## src/rtl/delay_line_ctrl.sv

```systemverilog
// Circular delay-line sequencer for one single-port synchronous RAM.
// Each accepted sample reads the sample written `delay` samples ago, then writes itself at wr_ptr.
module delay_line_ctrl #(
    parameter int DW     = 8,
    parameter int AW     = 16,
    parameter int RD_LAT = 1
) (
    input  logic          clk,
    input  logic          rst_n,
    input  logic          sample_valid,
    input  logic [DW-1:0] sample_in,
    output logic          ready,
    input  logic [AW-1:0] delay,
    output logic          out_valid,
    output logic [DW-1:0] sample_out,
    output logic          overrun,
    input  logic          clr_overrun,
    output logic [AW-1:0] ram_addr,
    output logic          ram_we,
    output logic [DW-1:0] ram_din,
    input  logic [DW-1:0] ram_dout
);

    localparam int WCW = (RD_LAT > 1) ? $clog2(RD_LAT) : 1;
    localparam logic [WCW-1:0] WAIT_RELOAD = WCW'(RD_LAT - 1);
    localparam logic [AW:0]    FILL_MAX    = {1'b1, {AW{1'b0}}};

    localparam logic [2:0] ST_IDLE = 3'd0;
    localparam logic [2:0] ST_RD   = 3'd1;
    localparam logic [2:0] ST_WAIT = 3'd2;
    localparam logic [2:0] ST_CAP  = 3'd3;
    localparam logic [2:0] ST_WR   = 3'd4;

    logic [2:0]     state_reg, state_next;
    logic [AW-1:0]  wr_ptr_reg;
    logic [AW:0]    fill_reg;
    logic [DW-1:0]  s_reg;
    logic [AW-1:0]  eff_d_reg;
    logic [AW-1:0]  rd_addr_reg;
    logic [WCW-1:0] wait_cnt_reg;
    logic [DW-1:0]  sample_out_reg;
    logic           overrun_reg;

    logic           accept;
    logic [AW-1:0]  eff_d_next;
    logic           warm_mask;

    assign ready  = (state_reg == ST_IDLE) && rst_n;
    assign accept = ready && sample_valid;

    // A delay input is AW bits wide, so DEPTH-1 is the natural ceiling; only zero needs clamping.
    assign eff_d_next = (delay == '0) ? AW'(1) : delay;

    // Locations older than the number of samples written so far hold no valid audio.
    assign warm_mask = ({1'b0, eff_d_reg} > fill_reg);

    always_comb begin
        state_next = state_reg;
        case (state_reg)
            ST_IDLE: if (accept) state_next = ST_RD;
            ST_RD:   state_next = ST_WAIT;
            ST_WAIT: if (wait_cnt_reg == '0) state_next = ST_CAP;
            ST_CAP:  state_next = ST_WR;
            ST_WR:   state_next = ST_IDLE;
            default: state_next = ST_IDLE;
        endcase
    end

    always_ff @(posedge clk) begin
        if (!rst_n) begin
            state_reg      <= ST_IDLE;
            wr_ptr_reg     <= '0;
            fill_reg       <= '0;
            s_reg          <= '0;
            eff_d_reg      <= AW'(1);
            rd_addr_reg    <= '0;
            wait_cnt_reg   <= '0;
            sample_out_reg <= '0;
        end else begin
            state_reg <= state_next;
            case (state_reg)
                ST_IDLE: begin
                    if (accept) begin
                        s_reg       <= sample_in;
                        eff_d_reg   <= eff_d_next;
                        rd_addr_reg <= wr_ptr_reg - eff_d_next;
                    end
                end
                ST_RD: begin
                    wait_cnt_reg <= WAIT_RELOAD;
                end
                ST_WAIT: begin
                    if (wait_cnt_reg != '0) wait_cnt_reg <= wait_cnt_reg - 1'b1;
                end
                ST_CAP: begin
                    sample_out_reg <= warm_mask ? '0 : ram_dout;
                end
                ST_WR: begin
                    wr_ptr_reg <= wr_ptr_reg + 1'b1;
                    if (fill_reg != FILL_MAX) fill_reg <= fill_reg + 1'b1;
                end
                default: ;
            endcase
        end
    end

    // A new overrun event in the same cycle as a clear keeps the flag set.
    always_ff @(posedge clk) begin
        if (!rst_n)
            overrun_reg <= 1'b0;
        else if (sample_valid && !ready)
            overrun_reg <= 1'b1;
        else if (clr_overrun)
            overrun_reg <= 1'b0;
    end

    // RAM port is decoded purely from registered state so no input reaches it combinationally.
    always_comb begin
        ram_addr = wr_ptr_reg;
        ram_we   = 1'b0;
        ram_din  = '0;
        case (state_reg)
            ST_RD, ST_WAIT, ST_CAP: ram_addr = rd_addr_reg;
            ST_WR: begin
                ram_addr = wr_ptr_reg;
                ram_we   = 1'b1;
                ram_din  = s_reg;
            end
            default: ;
        endcase
    end

    assign out_valid  = (state_reg == ST_WR);
    assign sample_out = sample_out_reg;
    assign overrun    = overrun_reg;

endmodule

```

## config.mk

```make
export PLATFORM = asap7
export DESIGN_NAME = delay_line_ctrl
export DESIGN_NICKNAME = d
export VERILOG_FILES = /design/src/rtl/delay_line_ctrl.sv
export SDC_FILE = /design/constraint.sdc
export NUM_CORES = 1
export LEC_CHECK = 0
export BUFFER_PORTS_ARGS = -buffer_cell BUFx2_ASAP7_75t_R
export CORE_UTILIZATION = 25
export CORNER = WC
export DETAILED_ROUTE_END_ITERATION = 8
export PLACE_DENSITY = 0.46
export RECOVER_POWER = 100
export SLEW_MARGIN = 20
export SYNTH_ARGS = -nofsm -noshare
export SYNTH_HDL_FRONTEND = slang
export SYNTH_SLANG_ARGS = --single-unit
```

## constraint.sdc

```tcl
# times in ps, capacitances in fF
create_clock -name clk -period 780 [get_ports clk]
set_clock_uncertainty 15 [all_clocks]
set_input_delay 39 -clock clk [delete_from_list [all_inputs] [get_ports clk]]
set_output_delay 39 -clock clk [all_outputs]
set_load 3 [all_outputs]
```

## asap7_excerpts/config.mk

```make
# From asap7/config.mk (excerpt)
# The design's config.mk overrides what is set with ?=.
export DONT_USE_CELLS          = *x1p*_ASAP7* *xp*_ASAP7*
export DONT_USE_CELLS          += SDF* ICG*
export MIN_ROUTING_LAYER       ?= M2
export MIN_CLK_ROUTING_LAYER   ?= M4
export MAX_ROUTING_LAYER       ?= M7
```

## asap7_excerpts/tech.lef

```lef
# From asap7/lef/asap7_tech_1x_201209.lef (excerpt)
LAYER M1
  TYPE ROUTING ;
  DIRECTION VERTICAL ;
  PITCH 0.036 ;
  WIDTH 0.018 ;
END M1
LAYER M2
  TYPE ROUTING ;
  DIRECTION HORIZONTAL ;
  WIDTH 0.018 ;
  PITCH 0.045 0.036 ;
END M2
LAYER M3
  TYPE ROUTING ;
  DIRECTION VERTICAL ;
  PITCH 0.036 ;
  WIDTH 0.018 ;
END M3
LAYER M4
  TYPE ROUTING ;
  DIRECTION HORIZONTAL ;
  PITCH 0.048 ;
  WIDTH 0.024 ;
END M4
LAYER M5
  TYPE ROUTING ;
  DIRECTION VERTICAL ;
  PITCH 0.048 ;
  WIDTH 0.024 ;
END M5
LAYER M6
  TYPE ROUTING ;
  DIRECTION HORIZONTAL ;
  PITCH 0.064 ;
  WIDTH 0.032 ;
END M6
LAYER M7
  TYPE ROUTING ;
  DIRECTION VERTICAL ;
  PITCH 0.064 ;
  WIDTH 0.032 ;
  TYPE ROUTING ;
  DIRECTION VERTICAL ;
END M7
# From asap7/lef/asap7sc7p5t_28_R_1x_220121a.lef (excerpt)
SITE asap7sc7p5t
  CLASS CORE ;
  SIZE 0.054 BY 0.270 ;
END asap7sc7p5t
```

## asap7_excerpts/setRC.tcl

```tcl
# From asap7/setRC.tcl (excerpt)
# Resistance in kohm and capacitance in fF, per um of wire. Final timing uses extracted values instead.
set_layer_rc -layer M2 -resistance 4.62311E-02 -capacitance 1.84542E-01
set_layer_rc -layer M3 -resistance 3.63251E-02 -capacitance 1.53955E-01
set_layer_rc -layer M4 -resistance 2.03083E-02 -capacitance 1.89434E-01
set_layer_rc -layer M5 -resistance 1.93005E-02 -capacitance 1.71593E-01
set_layer_rc -layer M6 -resistance 1.18619E-02 -capacitance 1.76146E-01
set_layer_rc -layer M7 -resistance 1.25311E-02 -capacitance 1.47030E-01
set_wire_rc -signal -resistance 3.23151E-02 -capacitance 1.73323E-01
set_wire_rc -clock -resistance 5.13971E-02 -capacitance 1.44549E-01
```

## asap7_excerpts/cells.lib

```liberty
/* Parts of the Liberty data used for synthesis and timing (excerpt, values as in the source).
   Cells: for some kinds of gate, the type with the most instances after synthesis (run 1). It also
   covers part of the worst setup path after synthesis (run 1). Some of that path's arcs have their
   delay table, in full. Of an arc's conditions, only those that set its delay on the path are kept.
   The other tables are samples, cut to their first index points. All files have the units and
   conditions of the first. Everything else is left out. */
/* asap7/lib/NLDM/asap7sc7p5t_AO_RVT_SS_nldm_211120.lib.gz */
library (asap7sc7p5t_AO_RVT_SS_nldm_211120) {
  delay_model : table_lookup;
  capacitive_load_unit (1,ff);
  leakage_power_unit : "1pW";
  time_unit : "1ps";
  voltage_unit : "1V";
  nom_temperature : 100;
  nom_voltage : 0.63;
  operating_conditions (PVT_0P63V_100C) {
    process : 1;
    temperature : 100;
    voltage : 0.63;
  }
  lu_table_template (delay_template_7x7_x1) {
    variable_1 : input_net_transition;
    variable_2 : total_output_net_capacitance;
  }
  cell (AO221x1_ASAP7_75t_R) {
    area : 0.1458;
    pin (Y) {
      direction : output;
      function : "(A1 * A2) + (B1 * B2) + (C)";
      timing () {
        related_pin : "B2";
        timing_sense : positive_unate;
        timing_type : combinational;
        when : "(A1 * !A2 * B1 * !C)";
        cell_fall (delay_template_7x7_x1) {
          index_1 ("5, 10, 20, 40, 80, 160, 320");
          index_2 ("0.72, 1.44, 2.88, 5.76, 11.52, 23.04, 46.08");
          values ( \
            "42.0585, 47.5843, 56.6553, 72.2076, 100.883, 156.88, 268.359", \
            "43.2921, 48.7795, 57.8064, 73.4063, 102.088, 158.085, 269.523", \
            "45.54, 51.0851, 60.1481, 75.7065, 104.389, 160.391, 271.875", \
            "51.1972, 56.6679, 65.7959, 81.328, 110.071, 166.089, 277.475", \
            "60.9836, 66.6007, 75.6949, 91.3767, 120.084, 176.087, 287.57", \
            "74.1044, 80.0071, 89.4116, 105.432, 134.682, 190.893, 302.338", \
            "91.331, 97.6809, 107.542, 123.858, 153.166, 209.675, 321.967" \
          );
        }
      }
    }
    pin (A1) {
      direction : input;
      capacitance : 0.437155;
    }
    pin (A2) {
      direction : input;
      capacitance : 0.404668;
    }
    pin (B1) {
      direction : input;
      capacitance : 0.483656;
    }
    pin (B2) {
      direction : input;
      capacitance : 0.451061;
    }
    pin (C) {
      direction : input;
      capacitance : 0.447895;
    }
  }
}
/* asap7/lib/NLDM/asap7sc7p5t_INVBUF_RVT_SS_nldm_220122.lib.gz */
library (asap7sc7p5t_INVBUF_RVT_SS_nldm_211120) {
  lu_table_template (delay_template_7x7_x1) {
    variable_1 : input_net_transition;
    variable_2 : total_output_net_capacitance;
  }
  cell (BUFx2_ASAP7_75t_R) {
    area : 0.0729;
    leakage_power () {
      value : 1885.9;
    }
    pin (Y) {
      direction : output;
      function : "A";
      timing () {
        related_pin : "A";
        timing_sense : positive_unate;
        timing_type : combinational;
        cell_fall (delay_template_7x7_x1) {
          index_1 ("5, 10, 20, 40, 80, 160, 320");
          index_2 ("1.44, 2.88, 5.76, 11.52, 23.04, 46.08, 92.16");
          values ( \
            "27.6902, 32.3373, 40.2369, 54.6986, 82.7959, 138.678, 250.223", \
            "29.3422, 33.9744, 41.8852, 56.3616, 84.4575, 140.361, 251.908", \
            "32.9584, 37.607, 45.5072, 60.0092, 88.1342, 144.035, 255.588", \
            "39.9892, 44.6455, 52.5143, 66.8659, 94.9252, 150.788, 262.339", \
            "51.0861, 56.051, 64.2226, 78.8034, 106.827, 162.144, 273.686", \
            "65.5947, 71.0918, 79.6918, 94.6481, 122.853, 178.479, 288.892", \
            "84.2326, 90.3932, 99.7744, 115.247, 143.56, 199.475, 310.949" \
          );
        }
      }
    }
    pin (A) {
      direction : input;
      capacitance : 0.5065;
    }
  }
  cell (INVx1_ASAP7_75t_R) {
    area : 0.04374;
    leakage_power () {
      value : 707.158;
    }
    pin (Y) {
      direction : output;
      function : "!A";
    }
    pin (A) {
      direction : input;
      capacitance : 0.578766;
    }
  }
}
/* asap7/lib/NLDM/asap7sc7p5t_SEQ_RVT_SS_nldm_220123.lib */
library (asap7sc7p5t_SEQ_RVT_SS_nldm_220123) {
  power_lut_template (passive_power_template_7x1) {
    variable_1 : input_transition_time;
  }
  cell (DFFHQNx1_ASAP7_75t_R) {
    area : 0.2916;
    leakage_power () {
      value : 3148.24;
    }
    pin (QN) {
      direction : output;
      function : "IQN";
    }
    pin (CLK) {
      direction : input;
      capacitance : 0.446638;
      internal_power () {
        when : "(!D * !QN)";
        fall_power (passive_power_template_7x1) {
          index_1 ("5, 10");
          values ( \
            "0.451302, 0.449199" \
          );
        }
      }
    }
    pin (D) {
      direction : input;
      capacitance : 0.524726;
    }
    ff (IQN,IQNN) {
      clocked_on : "CLK";
      next_state : "!D";
    }
  }
}
/* asap7/lib/NLDM/asap7sc7p5t_SIMPLE_RVT_SS_nldm_211120.lib.gz */
library (asap7sc7p5t_SIMPLE_RVT_SS_nldm_211120) {
  lu_table_template (delay_template_7x7_x1) {
    variable_1 : input_net_transition;
    variable_2 : total_output_net_capacitance;
  }
  cell (AND3x1_ASAP7_75t_R) {
    area : 0.08748;
    leakage_power () {
      value : 1507.8;
    }
    pin (Y) {
      direction : output;
      function : "(A * B * C)";
    }
    pin (A) {
      direction : input;
      capacitance : 0.548668;
    }
    pin (B) {
      direction : input;
      capacitance : 0.511133;
    }
    pin (C) {
      direction : input;
      capacitance : 0.510343;
    }
  }
  cell (AND5x1_ASAP7_75t_R) {
    area : 0.11664;
    pin (Y) {
      direction : output;
      function : "(A * B * C * D * E)";
      timing () {
        related_pin : "C";
        timing_sense : positive_unate;
        timing_type : combinational;
        cell_fall (delay_template_7x7_x1) {
          index_1 ("5, 10, 20, 40, 80, 160, 320");
          index_2 ("5.76, 11.52, 23.04, 46.08, 92.16, 184.32, 368.64");
          values ( \
            "56.0464, 84.1375, 139.982, 251.37, 474.098, 919.219, 1809.38", \
            "57.7179, 85.7891, 141.632, 253.056, 475.749, 920.996, 1811.03", \
            "61.2766, 89.366, 145.202, 256.598, 479.323, 924.443, 1814.6", \
            "68.5565, 96.65, 152.575, 263.982, 486.732, 931.872, 1821.98", \
            "80.831, 108.968, 164.807, 276.254, 498.861, 944.199, 1834.23", \
            "97.4376, 125.64, 181.583, 292.985, 515.651, 960.819, 1850.97", \
            "119.603, 147.983, 203.994, 315.45, 538.217, 983.325, 1873.44" \
          );
        }
      }
    }
    pin (A) {
      direction : input;
      capacitance : 0.481024;
    }
    pin (B) {
      direction : input;
      capacitance : 0.433086;
    }
    pin (C) {
      direction : input;
      capacitance : 0.431762;
    }
    pin (D) {
      direction : input;
      capacitance : 0.431474;
    }
    pin (E) {
      direction : input;
      capacitance : 0.469494;
    }
  }
  cell (NAND2x1_ASAP7_75t_R) {
    area : 0.08748;
    leakage_power () {
      value : 1019.9;
    }
    pin (Y) {
      direction : output;
      function : "(!A) + (!B)";
    }
    pin (A) {
      direction : input;
      capacitance : 0.924899;
    }
    pin (B) {
      direction : input;
      capacitance : 0.924444;
    }
  }
}
```

**The excerpt's cells in the synthesized netlist (run 1)**

Instances and area:

| cell type | number | area (µm²) |
|---|---|---|
| DFFHQNx1 | 85 | 24.786 |
| BUFx2 | 85 | 6.196 |
| NAND2x1 | 63 | 5.511 |
| AND3x1 | 50 | 4.374 |
| INVx1 | 50 | 2.187 |
| AO221x1 | 5 | 0.729 |
| AND5x1 | 3 | 0.350 |
| other types (28) | 289 | 33.694 |
| all cells | 630 | 77.828 |

**Slew, load and delay along the worst setup path after synthesis (run 1)**

Ideal clock, no wire load.

- Kind: input to register
- Arrival at the input port: 39.0 ps

Arcs:

| cell type | pins | transitions | input slew (ps) | fanout | load (fF) | cell delay (ps) | output arrival (ps) |
|---|---|---|---|---|---|---|---|
| BUFx2 | A -> Y | fall -> fall | 0.0 | 7 | 4.82 | 36.0 | 75.0 |
| OR4x1 | D -> Y | fall -> fall | 31.1 | 1 | 0.51 | 59.6 | 134.6 |
| OR4x1 | C -> Y | fall -> fall | 20.1 | 3 | 2.43 | 71.9 | 206.6 |
| NAND2x1 | B -> Y | fall -> rise | 39.7 | 3 | 1.81 | 31.8 | 238.4 |
| AND2x2 | B -> Y | rise -> rise | 37.4 | 1 | 1.39 | 38.2 | 276.6 |
| FAx1 | CI -> CON | rise -> fall | 19.8 | 2 | 1.65 | 33.2 | 309.8 |
| MAJx2 | C -> Y | fall -> fall | 61.4 | 2 | 1.33 | 55.2 | 365.0 |
| AO221x1 | B2 -> Y | fall -> fall | 18.8 | 2 | 1.38 | 50.3 | 415.3 |
| AO221x1 | B1 -> Y | fall -> fall | 25.8 | 3 | 1.73 | 53.7 | 468.9 |
| AND5x1 | C -> Y | fall -> fall | 29.2 | 1 | 0.51 | 39.0 | 508.0 |
| OR3x1 | B -> Y | fall -> fall | 12.3 | 5 | 3.88 | 63.9 | 571.9 |
| XNOR2x2 | A -> Y | fall -> fall | 49.2 | 1 | 0.88 | 49.2 | 621.1 |
| AOI21x1 | A2 -> Y | fall -> rise | 16.5 | 1 | 0.52 | 16.6 | 637.8 |

- Arrival time: 637.8 ps
- Data required time: 735.1 ps
- Path slack: 97.3 ps

==> results of run 1 <==
[layout make-up]
| cell class | instances | area (um^2) | share of cell area (%) |
|---|---|---|---|
| clock buffers | 10 | 1.04 | 1.19 |
| flip-flops and latches | 85 | 24.8 | 28.5 |
| multi-input cells | 409 | 44.5 | 51.1 |
| inverters | 50 | 2.19 | 2.51 |
| well taps | 130 | 3.79 | 4.35 |
| clock inverters | 6 | 0.758 | 0.870 |
| repair buffers | 137 | 10.0 | 11.5 |
[power by group]
part	total (mW)	switching (mW)	internal [mW]
clock network	0.0614	0.0397	0.0217
logic	0.0621	0.0301	0.0311
registers	0.112	0.00410	0.108
[cell usage after synthesis, types with 5 or more instances]
library cell  number
AOI21x1           25
OR2x2             16
OAI21x1           13
NOR2x1            19
AO21x1            22
NAND2x1           63
AO221x1            5
BUFx2             85
OA211x2           36
AND4x1             8
INVx1             50
XOR2x2            27
MAJx2             18
AND2x2            15
OR4x1             17
AO32x1            10
XNOR2x2           19
OR3x1             19
DFFHQNx1          85
OA21x2             5
AND3x1            50
[metrics by stage]
stage	hold WS [ps]	std cells	power, mW
after global routing	0.362	827	0.245
final	7.10	827	0.236
after floorplan	41.7	630	0.165
after global placement	65.7	752	0.175
after detailed placement	66.6	752	0.175
after CTS	0.333	820	0.238
[placed cells by master, fill, tap and decap left out, drive strengths merged]
cell type / netlist / routed
AND4: 8 / 8
OA22: 1 / 1
OR3: 19 / 19
OR4: 17 / 17
OAI21: 13 / 13
AO221: 5 / 5
OA211: 36 / 36
NAND2: 64 / 64
AND2: 16 / 16
AND3: 51 / 51
OR5: 3 / 3
INV: 50 / 55
AO32: 10 / 10
XOR2: 27 / 27
OA21: 5 / 5
CKINVDC: 0 / 1
XNOR2: 19 / 19
AND5: 3 / 3
BUF: 86 / 147
DFFHQN: 85 / 85
AOI21: 25 / 25
MAJ: 18 / 18
OAI22: 2 / 2
NOR2: 19 / 19
FA: 1 / 1
AO22: 2 / 2
AO31: 2 / 2
OR2: 16 / 16
AO21: 22 / 22
OA222: 2 / 2
AOI22: 1 / 1
OA31: 2 / 2
[cell families after synthesis]
logic type | share of synthesized area [%]
AND/OR/NAND/NOR | 25.1
buffers and inverters | 10.9
AO/OA/AOI/OAI | 19.4
flip-flops | 31.8
XOR/XNOR | 9.48
adder cells (fa/ha/maj) | 3.30
[what timing repair did]
item                      in CTS  in global routing
hold endpoints to repair      36                  9
resized for setup              0                  0
hold buffers                  52                  7
[routing by layer]
metal / track usage (%) / vias to the layer above / share of wire (%)
M1: - / 2245 / -
M2: 12.0 / 3026 / 40
M3: 12.1 / 250 / 50
M4: 1.59 / 64 / 6.0
M5: 1.40 / 0 / 3.4
M6: 0 / 0 / 0
M7: 0 / - / 0
[worst max-delay path: stages]
cell	delay [ps]
BUFx2	23
BUFx2	27
BUFx2	37
OR4x1	61
OR4x1	75
NAND2x1	35
AND2x2	40
FAx1	37
MAJx2	58
AO221x1	53
AO221x1	58
AND5x1	42
OR3x1	68
OR4x1	64
AND3x1	27
[how the worst min path moves through the flow]
stage | slack, ps | startpoint | end
global route | 0.4 | delay[10] | eff_d_reg[10]$_SDFFE_PN0P_
CTS | 0.3 | rst_n | wr_ptr_reg[12]$_SDFFE_PN0P_
finish | 7 | delay[10] | eff_d_reg[10]$_SDFFE_PN0P_
floorplan | 42 | clr_overrun | overrun$_SDFFE_PN0P_
global placement | 66 | ram_dout[4] | sample_out[4]$_SDFFE_PN0P_
detailed placement | 67 | ram_dout[0] | sample_out[0]$_SDFFE_PN0P_
==> impl_metrics.py, run 1 <==
metrics = {
    "outcome": {
        "outcome": "finished, violations left",
        "violations": "max-slew violations",
    },
    "route": {
        "first_pass_iters": 4,
        "vias": 5585,
        "routed_via_density": 6.75,
        "wl_m3_um": 893,
        "wl_per_cell_um": 2.14,
        "m2_length_um": 712,
        "drt_iter0_markers": 90,
        "routed_wl_um": 1770,
        "drc": 0,
        "wl_m4_um": 107,
        "antenna_left": 0,
    },
    "clock_network": {
        "cts_root_buf": "BUFx4",
        "cts_max_level": 3,
        "clock_latency_ps": 101,
        "cts_buffers": 9,
        "cts_tree": "done",
        "clk_path_buf_depth": 2,
        "cts_setup_buffers": 0,
        "clk_pin_slew_ps": 43,
        "clock-sinks": 85,
    },
    "cells_and_area": {
        "syn_to_final_growth_pct": 11.9,
        "fill_cells": 1433,
        "fin_util_pct": 28.2,
        "drive_gt1_share_pct": 42.8,
        "nets": 729,
        "largest_register_ffs": 17,
        "diodes": 0,
        "stdcell_area_um2": 87.1,
    },
    "critical_path": {
        "startpoint": "delay[5]",
        "worstSetupEndpointType": "flop",
        "cp-start-kind": "primary input",
        "r2r-start": "state_reg[1]$_SDFFE_PN0P_",
        "reg2reg_slack_ps": 115,
        "arrival_ps": 748,
        "reg2reg_to": "wr_ptr_reg[10]$_SDFFE_PN0P_",
        "cp_max_fo": 5,
        "worstSetupPathType": "primary input to flop",
        "endpoint": "rd_addr_reg[12]$_SDFFE_PN0P_",
        "cp.required_ps": 860,
        "reg2reg_depth": 8,
    },
    "synth": {
        "synth_top_cell_area_share_pct": 31.8,
        "synth.area.top_cells": "DFFHQNx1 32%, BUFx2 8.0%, NAND2x1 7.1%",
        "yosys.area.top_type": "DFFHQNx1",
        "ys_seq_elements": 85,
        "syn_area_um2": 77.8,
        "synth_cell_types": 35,
        "ys_warn_count": 1,
        "ys.flop_type": "DFFHQNx1",
        "netlist_instances": 630,
        "ys_seq_area_share_pct": 31.8,
        "syn_nets": 667,
        "syn_area_per_cell_um2": 0.124,
        "async_flop_share_pct": 0,
    },
    "floorplanning": {
        "initial_utilization_pct": 25.2,
        "die_h_um": 19.6,
        "ioPinCount": 72,
        "dieArea_um2": 386,
        "rows": 65,
        "fp.coreArea_um2": 309,
        "die-width_um": 19.6,
    },
    "sta": {
        "relSlewSlack_pct": -8.82,
        "rsz0062_at_grt": "no",
        "tightest_slew_ps": 348,
        "period_needed_ps": 669,
        "finalSetupTns_ps": 0,
        "post-route-period-util_pct": 85.7,
        "setup_viol": 0,
        "slew_viol_final": 61,
        "fmax_ghz": 1.50,
        "finalWorstSetupSlack_ps": 111,
        "hold_viol_final": 0,
    },
    "placed_design": {
        "dp.final_hpwl_um": 1290,
        "port_buffers": 71,
        "preCtsSetupSlack_ps": 54.7,
        "postPlaceCellArea_um2": 81.1,
        "gp_congestion": 0.534,
    },
    "flow_run": {
        "drv_cap": 0,
    },
    "power_and_ir_drop": {
        "ir_drop_mv": 0.626,
        "power.density_nw_per_um2": 2710,
        "cellLeakagePower_nw": 1080,
    },
    "global_route": {
        "overflow": 0,
        "grt_max_degree": 70,
        "grt_pass1_vias": 5427,
        "grt_pass1_wl_um": 2760,
        "grt_usage_pct": 5.62,
    },
    "hold_path": {
        "hold_path_depth": 3,
        "hp-class": "primary input to flop",
    },
}
No activity file was read; power rests on OpenSTA's default activity.
==> run 2, diff against run 1 <==
- RECOVER_POWER: 100 -> 25
- clock period: 780 -> 810 ps (I/O delays scaled with it)
==> run 2 against run 1 <==
Against the previous run:
- the flow now finishes without violations
- critical path depth decreased by 7
- die area unchanged
- worst hold slack got worse by 1.4 ps
- sequential power decreased by 4%
- sequential share of layout area increased by 0.26 points
- clock power decreased by 4.6%
- utilization decreased by 0.26 points
- register-to-register slack improved by 27 ps
- routed wire length decreased by 0.23%
==> impl_metrics.py, run 2 (same netlist as run 1, synthesis figures left out) <==
metrics = {
    "outcome": {
        "outcome": "complete, no violations",
    },
    "clock_network": {
        "hold_buffers": 51,
        "cts_setup_buffers": 0,
        "clk_path_buf_depth": 2,
        "clock_latency_ps": 100,
        "cts_tree": "done",
        "cts_max_level": 3,
        "cts_root_buf": "BUFx4",
        "post_cts_resized": 0,
        "clk_pin_slew_ps": 48,
        "cts_buffers": 9,
        "clock-sinks": 85,
    },
    "cells_and_area": {
        "largest_register_ffs": 17,
        "fin_util_pct": 27.9,
        "syn_to_final_growth_pct": 10.9,
        "drive_gt1_share_pct": 42.1,
        "layout_common_cells": "128 x BUFx2, 85 x DFFHQNx1, 64 x NAND2x1",
        "layout_commonest_cell": "BUFx2",
        "diodes": 0,
        "nets": 721,
    },
    "global_route": {
        "grt_pass1_vias": 5407,
        "grt_max_degree": 61,
        "grt_usage_pct": 5.59,
        "overflow": 0,
        "grt_pass1_wl_um": 2740,
    },
    "critical_path": {
        "critPathBufInv": 0,
        "cpLargestDelayFamily": "simple AND/OR/NAND/NOR gates",
        "arrival_ps": 732,
        "max_stage_delay_ps": 116,
        "worstSetupEndpointType": "flop",
        "worstSetupPathType": "flop to flop",
        "cp-start-kind": "flop",
        "path_cells": "NAND2x1, OR2x2, OR4x1, OR3x1, OR4x1, OR3x1, XOR2x2, AND2x4",
        "crit_slowest_cell": "DFFHQNx1",
        "cp_max_fo": 6,
        "cp.required_ps": 873,
    },
    "power_and_ir_drop": {
        "p_comb_share_pct": 26.4,
        "p_int_mw": 0.154,
        "ir_drop_mv": 0.566,
        "power.density_nw_per_um2": 2620,
        "p_sw_mw": 0.0708,
        "sw_frac_of_total_pct": 31.3,
        "cellLeakagePower_nw": 1070,
        "p_seq_share_pct": 47.7,
        "clkPwrFrac_pct": 25.9,
    },
    "sta": {
        "hold_viol_final": 0,
        "finalSetupTns_ps": 0,
        "slew_viol_final": 0,
        "tightest_slew_ps": 222,
        "period_needed_ps": 668,
        "relSlewSlack_pct": 30.5,
        "rsz0062_at_grt": "no",
        "post-route-period-util_pct": 82.5,
        "setup_viol": 0,
        "fmax_ghz": 1.50,
    },
    "floorplanning": {
        "die_h_um": 19.6,
        "fp.coreArea_um2": 309,
        "die-width_um": 19.6,
        "rows": 65,
        "initial_utilization_pct": 25.2,
        "dieArea_um2": 386,
        "ioPinCount": 72,
    },
    "hold_path": {
        "hp-class": "primary input to flop",
    },
    "route": {
        "vias": 5628,
        "wl_per_cell_um": 2.16,
        "drc": 0,
        "routed_via_density": 6.87,
        "routed_wl_um": 1770,
        "first_pass_iters": 4,
        "drt_iter0_markers": 137,
        "antenna_left": 0,
    },
    "placed_design": {
        "dp.final_hpwl_um": 1290,
        "gp_congestion": 0.533,
        "port_buffers": 71,
    },
    "flow_run": {
        "drv_cap": 0,
    },
}
-- run 2: cell types whose count changed in the layout (fill, tap and decap cells not counted), sizes merged --
cell,delta
CKINVDC,-1
BUF,-7
-- run 2: path summary, 6_finish.rpt --
check | startpoint | end | slack (ps) | cells past startpoint
worst max-delay path | state_reg[1]$_SDFFE_PN0P_ | wr_ptr_reg[10]$_SDFFE_PN0P_ | 142 | 8
worst min-delay path | delay[5] | eff_d_reg[5]$_SDFFE_PN0P_ | 6 | 3
worst max register to register | state_reg[1]$_SDFFE_PN0P_ | wr_ptr_reg[10]$_SDFFE_PN0P_ | 142 | 8
worst min register to register | sample_out[6]$_SDFFE_PN0P_ | sample_out[6]$_SDFFE_PN0P_ | 79 | 2
-- run 2: worst register-to-register path, delay by kind of cell, from the launching register on --
family	cells	stage delay, ps
AND/OR/NAND/NOR	7	460
flip-flops	1	116
XOR/XNOR	1	60
-- run 2: area by class of cell --
| cell class | count | area, um^2 |
|---|---|---|
| fillers | 1425 | 223 |
| multi-input cells | 409 | 44.5 |
| flip-flops and latches | 85 | 24.8 |
| repair buffers | 129 | 9.49 |
| well taps | 130 | 3.79 |
| inverters | 50 | 2.19 |
| clock buffers | 11 | 1.11 |
| clock inverters | 5 | 0.423 |
-- run 2: per-layer routing --
metal | part of all wire (%) | global-route usage, % | vias to the layer above | wire length (um)
M2 | 41 | 12.1 | 3121 | 721
M4 | 5.3 | 1.47 | 60 | 94
M6 | 0 | 0 | 0 | 0
M5 | 2.7 | 1.28 | 0 | 48
M3 | 51 | 12.1 | 218 | 904
M1 | - | - | 2229 | -
M7 | 0 | 0 | - | 0
-- run 2: through the flow --
step	worst slack (ps)	hold WS (ps)	instances	instance area, um^2	power, mW
after floorplan	126	43.2	630	77.8	0.159
after global placement	88.6	67.2	752	81.1	0.169
after detailed placement	78.8	67.6	752	81.1	0.169
after CTS	152	3.11	819	86.4	0.228
after global routing	122	1.12	819	86.3	0.234
final	142	5.70	819	86.3	0.226
-- run 2: power by group through the flow --
stage	clock network, mW	logic, mW	registers, mW
after CTS	0.0595	0.0603	0.108
final	0.0586	0.0597	0.108
after global placement	0	0.0566	0.112
after global routing	0.0626	0.0629	0.108
after detailed placement	0	0.0567	0.112
after floorplan	0	0.0476	0.112
==> run 3, diff against run 2 <==
- ABC_AREA: not set -> 1
- PLACE_DENSITY: 0.46 -> 0.47
- clock period: 810 -> 560 ps (I/O delays scaled with it)
==> run 3 against run 2 <==
Against the previous run:
- register-to-register slack lost 98 ps
- design area grew 17%
- critical path type is now flop to output pin
- routed wire length grew 17%
- area after synthesis grew 10%
- count of clock-buffer cells in the layout grew 3
- sequential cell count is the same
- sequential share of layout area shrank 4.2 points
- sequential power grew 44%
- largest power group unchanged
- combinational power grew 48%
- largest cell class unchanged
- non-clock buffer count grew 42
==> impl_metrics.py, run 3 <==
metrics = {
    "floorplanning": {
        "dieArea_um2": 420,
        "fp.coreArea_um2": 339,
        "die_h_um": 20.5,
        "die-width_um": 20.5,
        "ioPinCount": 72,
        "rows": 68,
        "initial_utilization_pct": 25.2,
    },
    "power_and_ir_drop": {
        "totalPowerFinal_mw": 0.338,
        "power.density_nw_per_um2": 3340,
        "ir_drop_mv": 0.809,
        "cellLeakagePower_nw": 1340,
    },
    "critical_path": {
        "r2r-start": "state_reg[2]$_SDFFE_PN0P_",
        "cp_max_fo": 28,
        "critPathBufInv": 3,
        "worstSetupEndpointType": "output pin",
        "arrival_ps": 491,
        "path_cells": "AND2x6, NOR2x2, INVx2, BUFx5, NOR2x1, AO21x1, BUFx2",
        "worstSetupPathType": "flop to output pin",
        "cpLargestDelayFamily": "simple AND/OR/NAND/NOR gates",
        "crit_slowest_cell": "DFFHQNx1",
        "max_stage_delay_ps": 99,
        "cp.required_ps": 517,
        "cp-start-kind": "flop",
        "startpoint": "state_reg[1]$_SDFFE_PN0P_",
    },
    "synth": {
        "ys_seq_area_share_pct": 29.0,
        "async_flop_share_pct": 0,
        "yosys.area.top_type": "DFFHQNx1",
        "syn_nets": 766,
        "yosysMostFrequentCell": "INVx1",
        "synthTopCellsByCount": "91 x INVx1, 85 x DFFHQNx1, 75 x NOR2x1",
        "synth_top_cell_area_share_pct": 29.0,
        "synth_cell_types": 36,
        "synth.area.top_cells": "DFFHQNx1 29%, AOI21x1 8.4%, OA21x2 7.9%",
        "ys_seq_elements": 85,
        "netlist_instances": 729,
        "ys_warn_count": 1,
        "syn_area_um2": 85.6,
        "syn_area_per_cell_um2": 0.117,
        "ys.flop_type": "DFFHQNx1",
    },
    "global_route": {
        "grt_usage_pct": 6.30,
        "grt.m2_usage_pct": 14.3,
        "grt_max_degree": 42,
        "overflow": 0,
        "grt.busiest_layer": "M2",
        "grt_pass1_vias": 6370,
        "m4_usage_pct": 1.47,
        "gr-usage-m3_pct": 12.9,
        "grt_pass1_wl_um": 3260,
    },
    "clock_network": {
        "cts_tree": "done",
        "cts_buffers": 9,
        "cts_root_buf": "BUFx4",
        "cts_max_level": 3,
        "clock-sinks": 85,
        "clk_pin_slew_ps": 41,
        "clk_path_buf_depth": 2,
        "clock_latency_ps": 100,
    },
    "cells_and_area": {
        "diodes": 0,
        "nets": 918,
        "largest_register_ffs": 17,
        "layout_commonest_cell": "BUFx2",
        "layout_common_cells": "170 x BUFx2, 90 x INVx1, 85 x DFFHQNx1",
        "syn_to_final_growth_pct": 18.2,
        "fill_cells": 1690,
        "drive_gt1_share_pct": 40.1,
    },
    "route": {
        "antenna_left": 0,
        "vias": 6513,
        "wl_per_cell_um": 2.03,
        "first_pass_iters": 3,
        "drc": 0,
        "routed_wl_um": 2080,
        "routed_via_density": 6.37,
        "drt_iter0_markers": 70,
    },
    "sta": {
        "finalSetupTns_ps": 0,
        "relSlewSlack_pct": 13.8,
        "rsz0062_at_grt": "no",
        "post-route-period-util_pct": 95.3,
        "slew_viol_final": 0,
        "fmax_ghz": 1.87,
        "period_needed_ps": 534,
        "tightest_slew_ps": 276,
        "setup_viol": 0,
        "hold_viol_final": 0,
    },
    "placed_design": {
        "dp.final_hpwl_um": 1570,
        "gp_congestion": 0.550,
        "port_buffers": 71,
    },
    "hold_path": {
        "hp-class": "primary input to flop",
        "hold_start": "delay[11]",
    },
    "outcome": {
        "outcome": "complete, no violations",
    },
    "flow_run": {
        "drv_cap": 0,
    },
}
[run 3: cell type report]
| type | instances | area, um^2 | share of cell area, % |
|---|---|---|---|
| Sequential cell | 85 | 24.8 | 24.5 |
| Clock inverter | 2 | 0.146 | 0.144 |
| Multi-Input combinational cell | 512 | 53.4 | 52.7 |
| Timing Repair Buffer | 171 | 12.6 | 12.4 |
| Tap cell | 136 | 3.97 | 3.92 |
| Inverter | 102 | 4.72 | 4.67 |
| Clock buffer | 14 | 1.63 | 1.61 |
[run 3: cell families after synthesis]
family                     after synthesis  synth area share, %
xor gates and xnor gates                37                 6.98
buffers and inverters                  132                 8.60
DFF                                     85                 29.0
and+or+nand+nor                        241                 26.4
adders and majority gates               12                 1.92
AOI/OAI and AO/OA                      222                 27.1
[run 3: where the power goes]
part,internal (mW),total (mW),switching [mW],leakage [nW]
registers,0.151,0.156,0.00492,222
clock network,0.0419,0.0937,0.0518,30.2
logic,0.0401,0.0882,0.0470,1080
[run 3: path summary, 6_finish.rpt]
| check | end | cells past startpoint | slack [ps] |
|---|---|---|---|
| max | ram_addr[12] | 7 | 26 |
| min reg2reg | rd_addr_reg[2]$_SDFFE_PN0P_ | 1 | 66 |
| max reg2reg | fill_reg[5]$_SDFFE_PN0P_ | 7 | 44 |
| min | eff_d_reg[11]$_SDFFE_PN0P_ | 4 | 10 |
[run 3: through the flow]
step | utilization (%) | cells | cell area [um^2] | hold slack (ps) | setup WS [ps]
finish | 29.9 | 1022 | 101 | 9.92 | 26.3
global route | 29.9 | 1022 | 101 | 0.730 | 1.80
CTS | 29.8 | 1014 | 101 | 1.83 | 8.81
detailed placement | 27.7 | 928 | 94.0 | 56.0 | 32.3
global placement | 27.7 | 928 | 94.0 | 55.7 | 33.4
floorplan | - | 729 | 85.6 | 30.1 | 105
[run 3: per-layer routing]
metal | wire length, um | vias up
M7 | 0 | -
M6 | 0 | 0
M5 | 62 | 0
M4 | 87 | 60
M3 | 1030 | 183
M2 | 900 | 3594
M1 | - | 2676
[run 3: timing repair]
action / CTS / global route
cloned: 0 / 0
pin swaps: 0 / 0
setup buffers: 0 / 4
hold buffers: 70 / 4
endpoints found under the setup margin: 14 / 13
hold endpoints to repair: 35 / 4
resized for setup: 2 / 1
[run 3: worst min-delay path, cell delays in order]
cell and delay (ps):
BUFx2 24, BUFx2 34, BUFx2 31, OA21x2 35
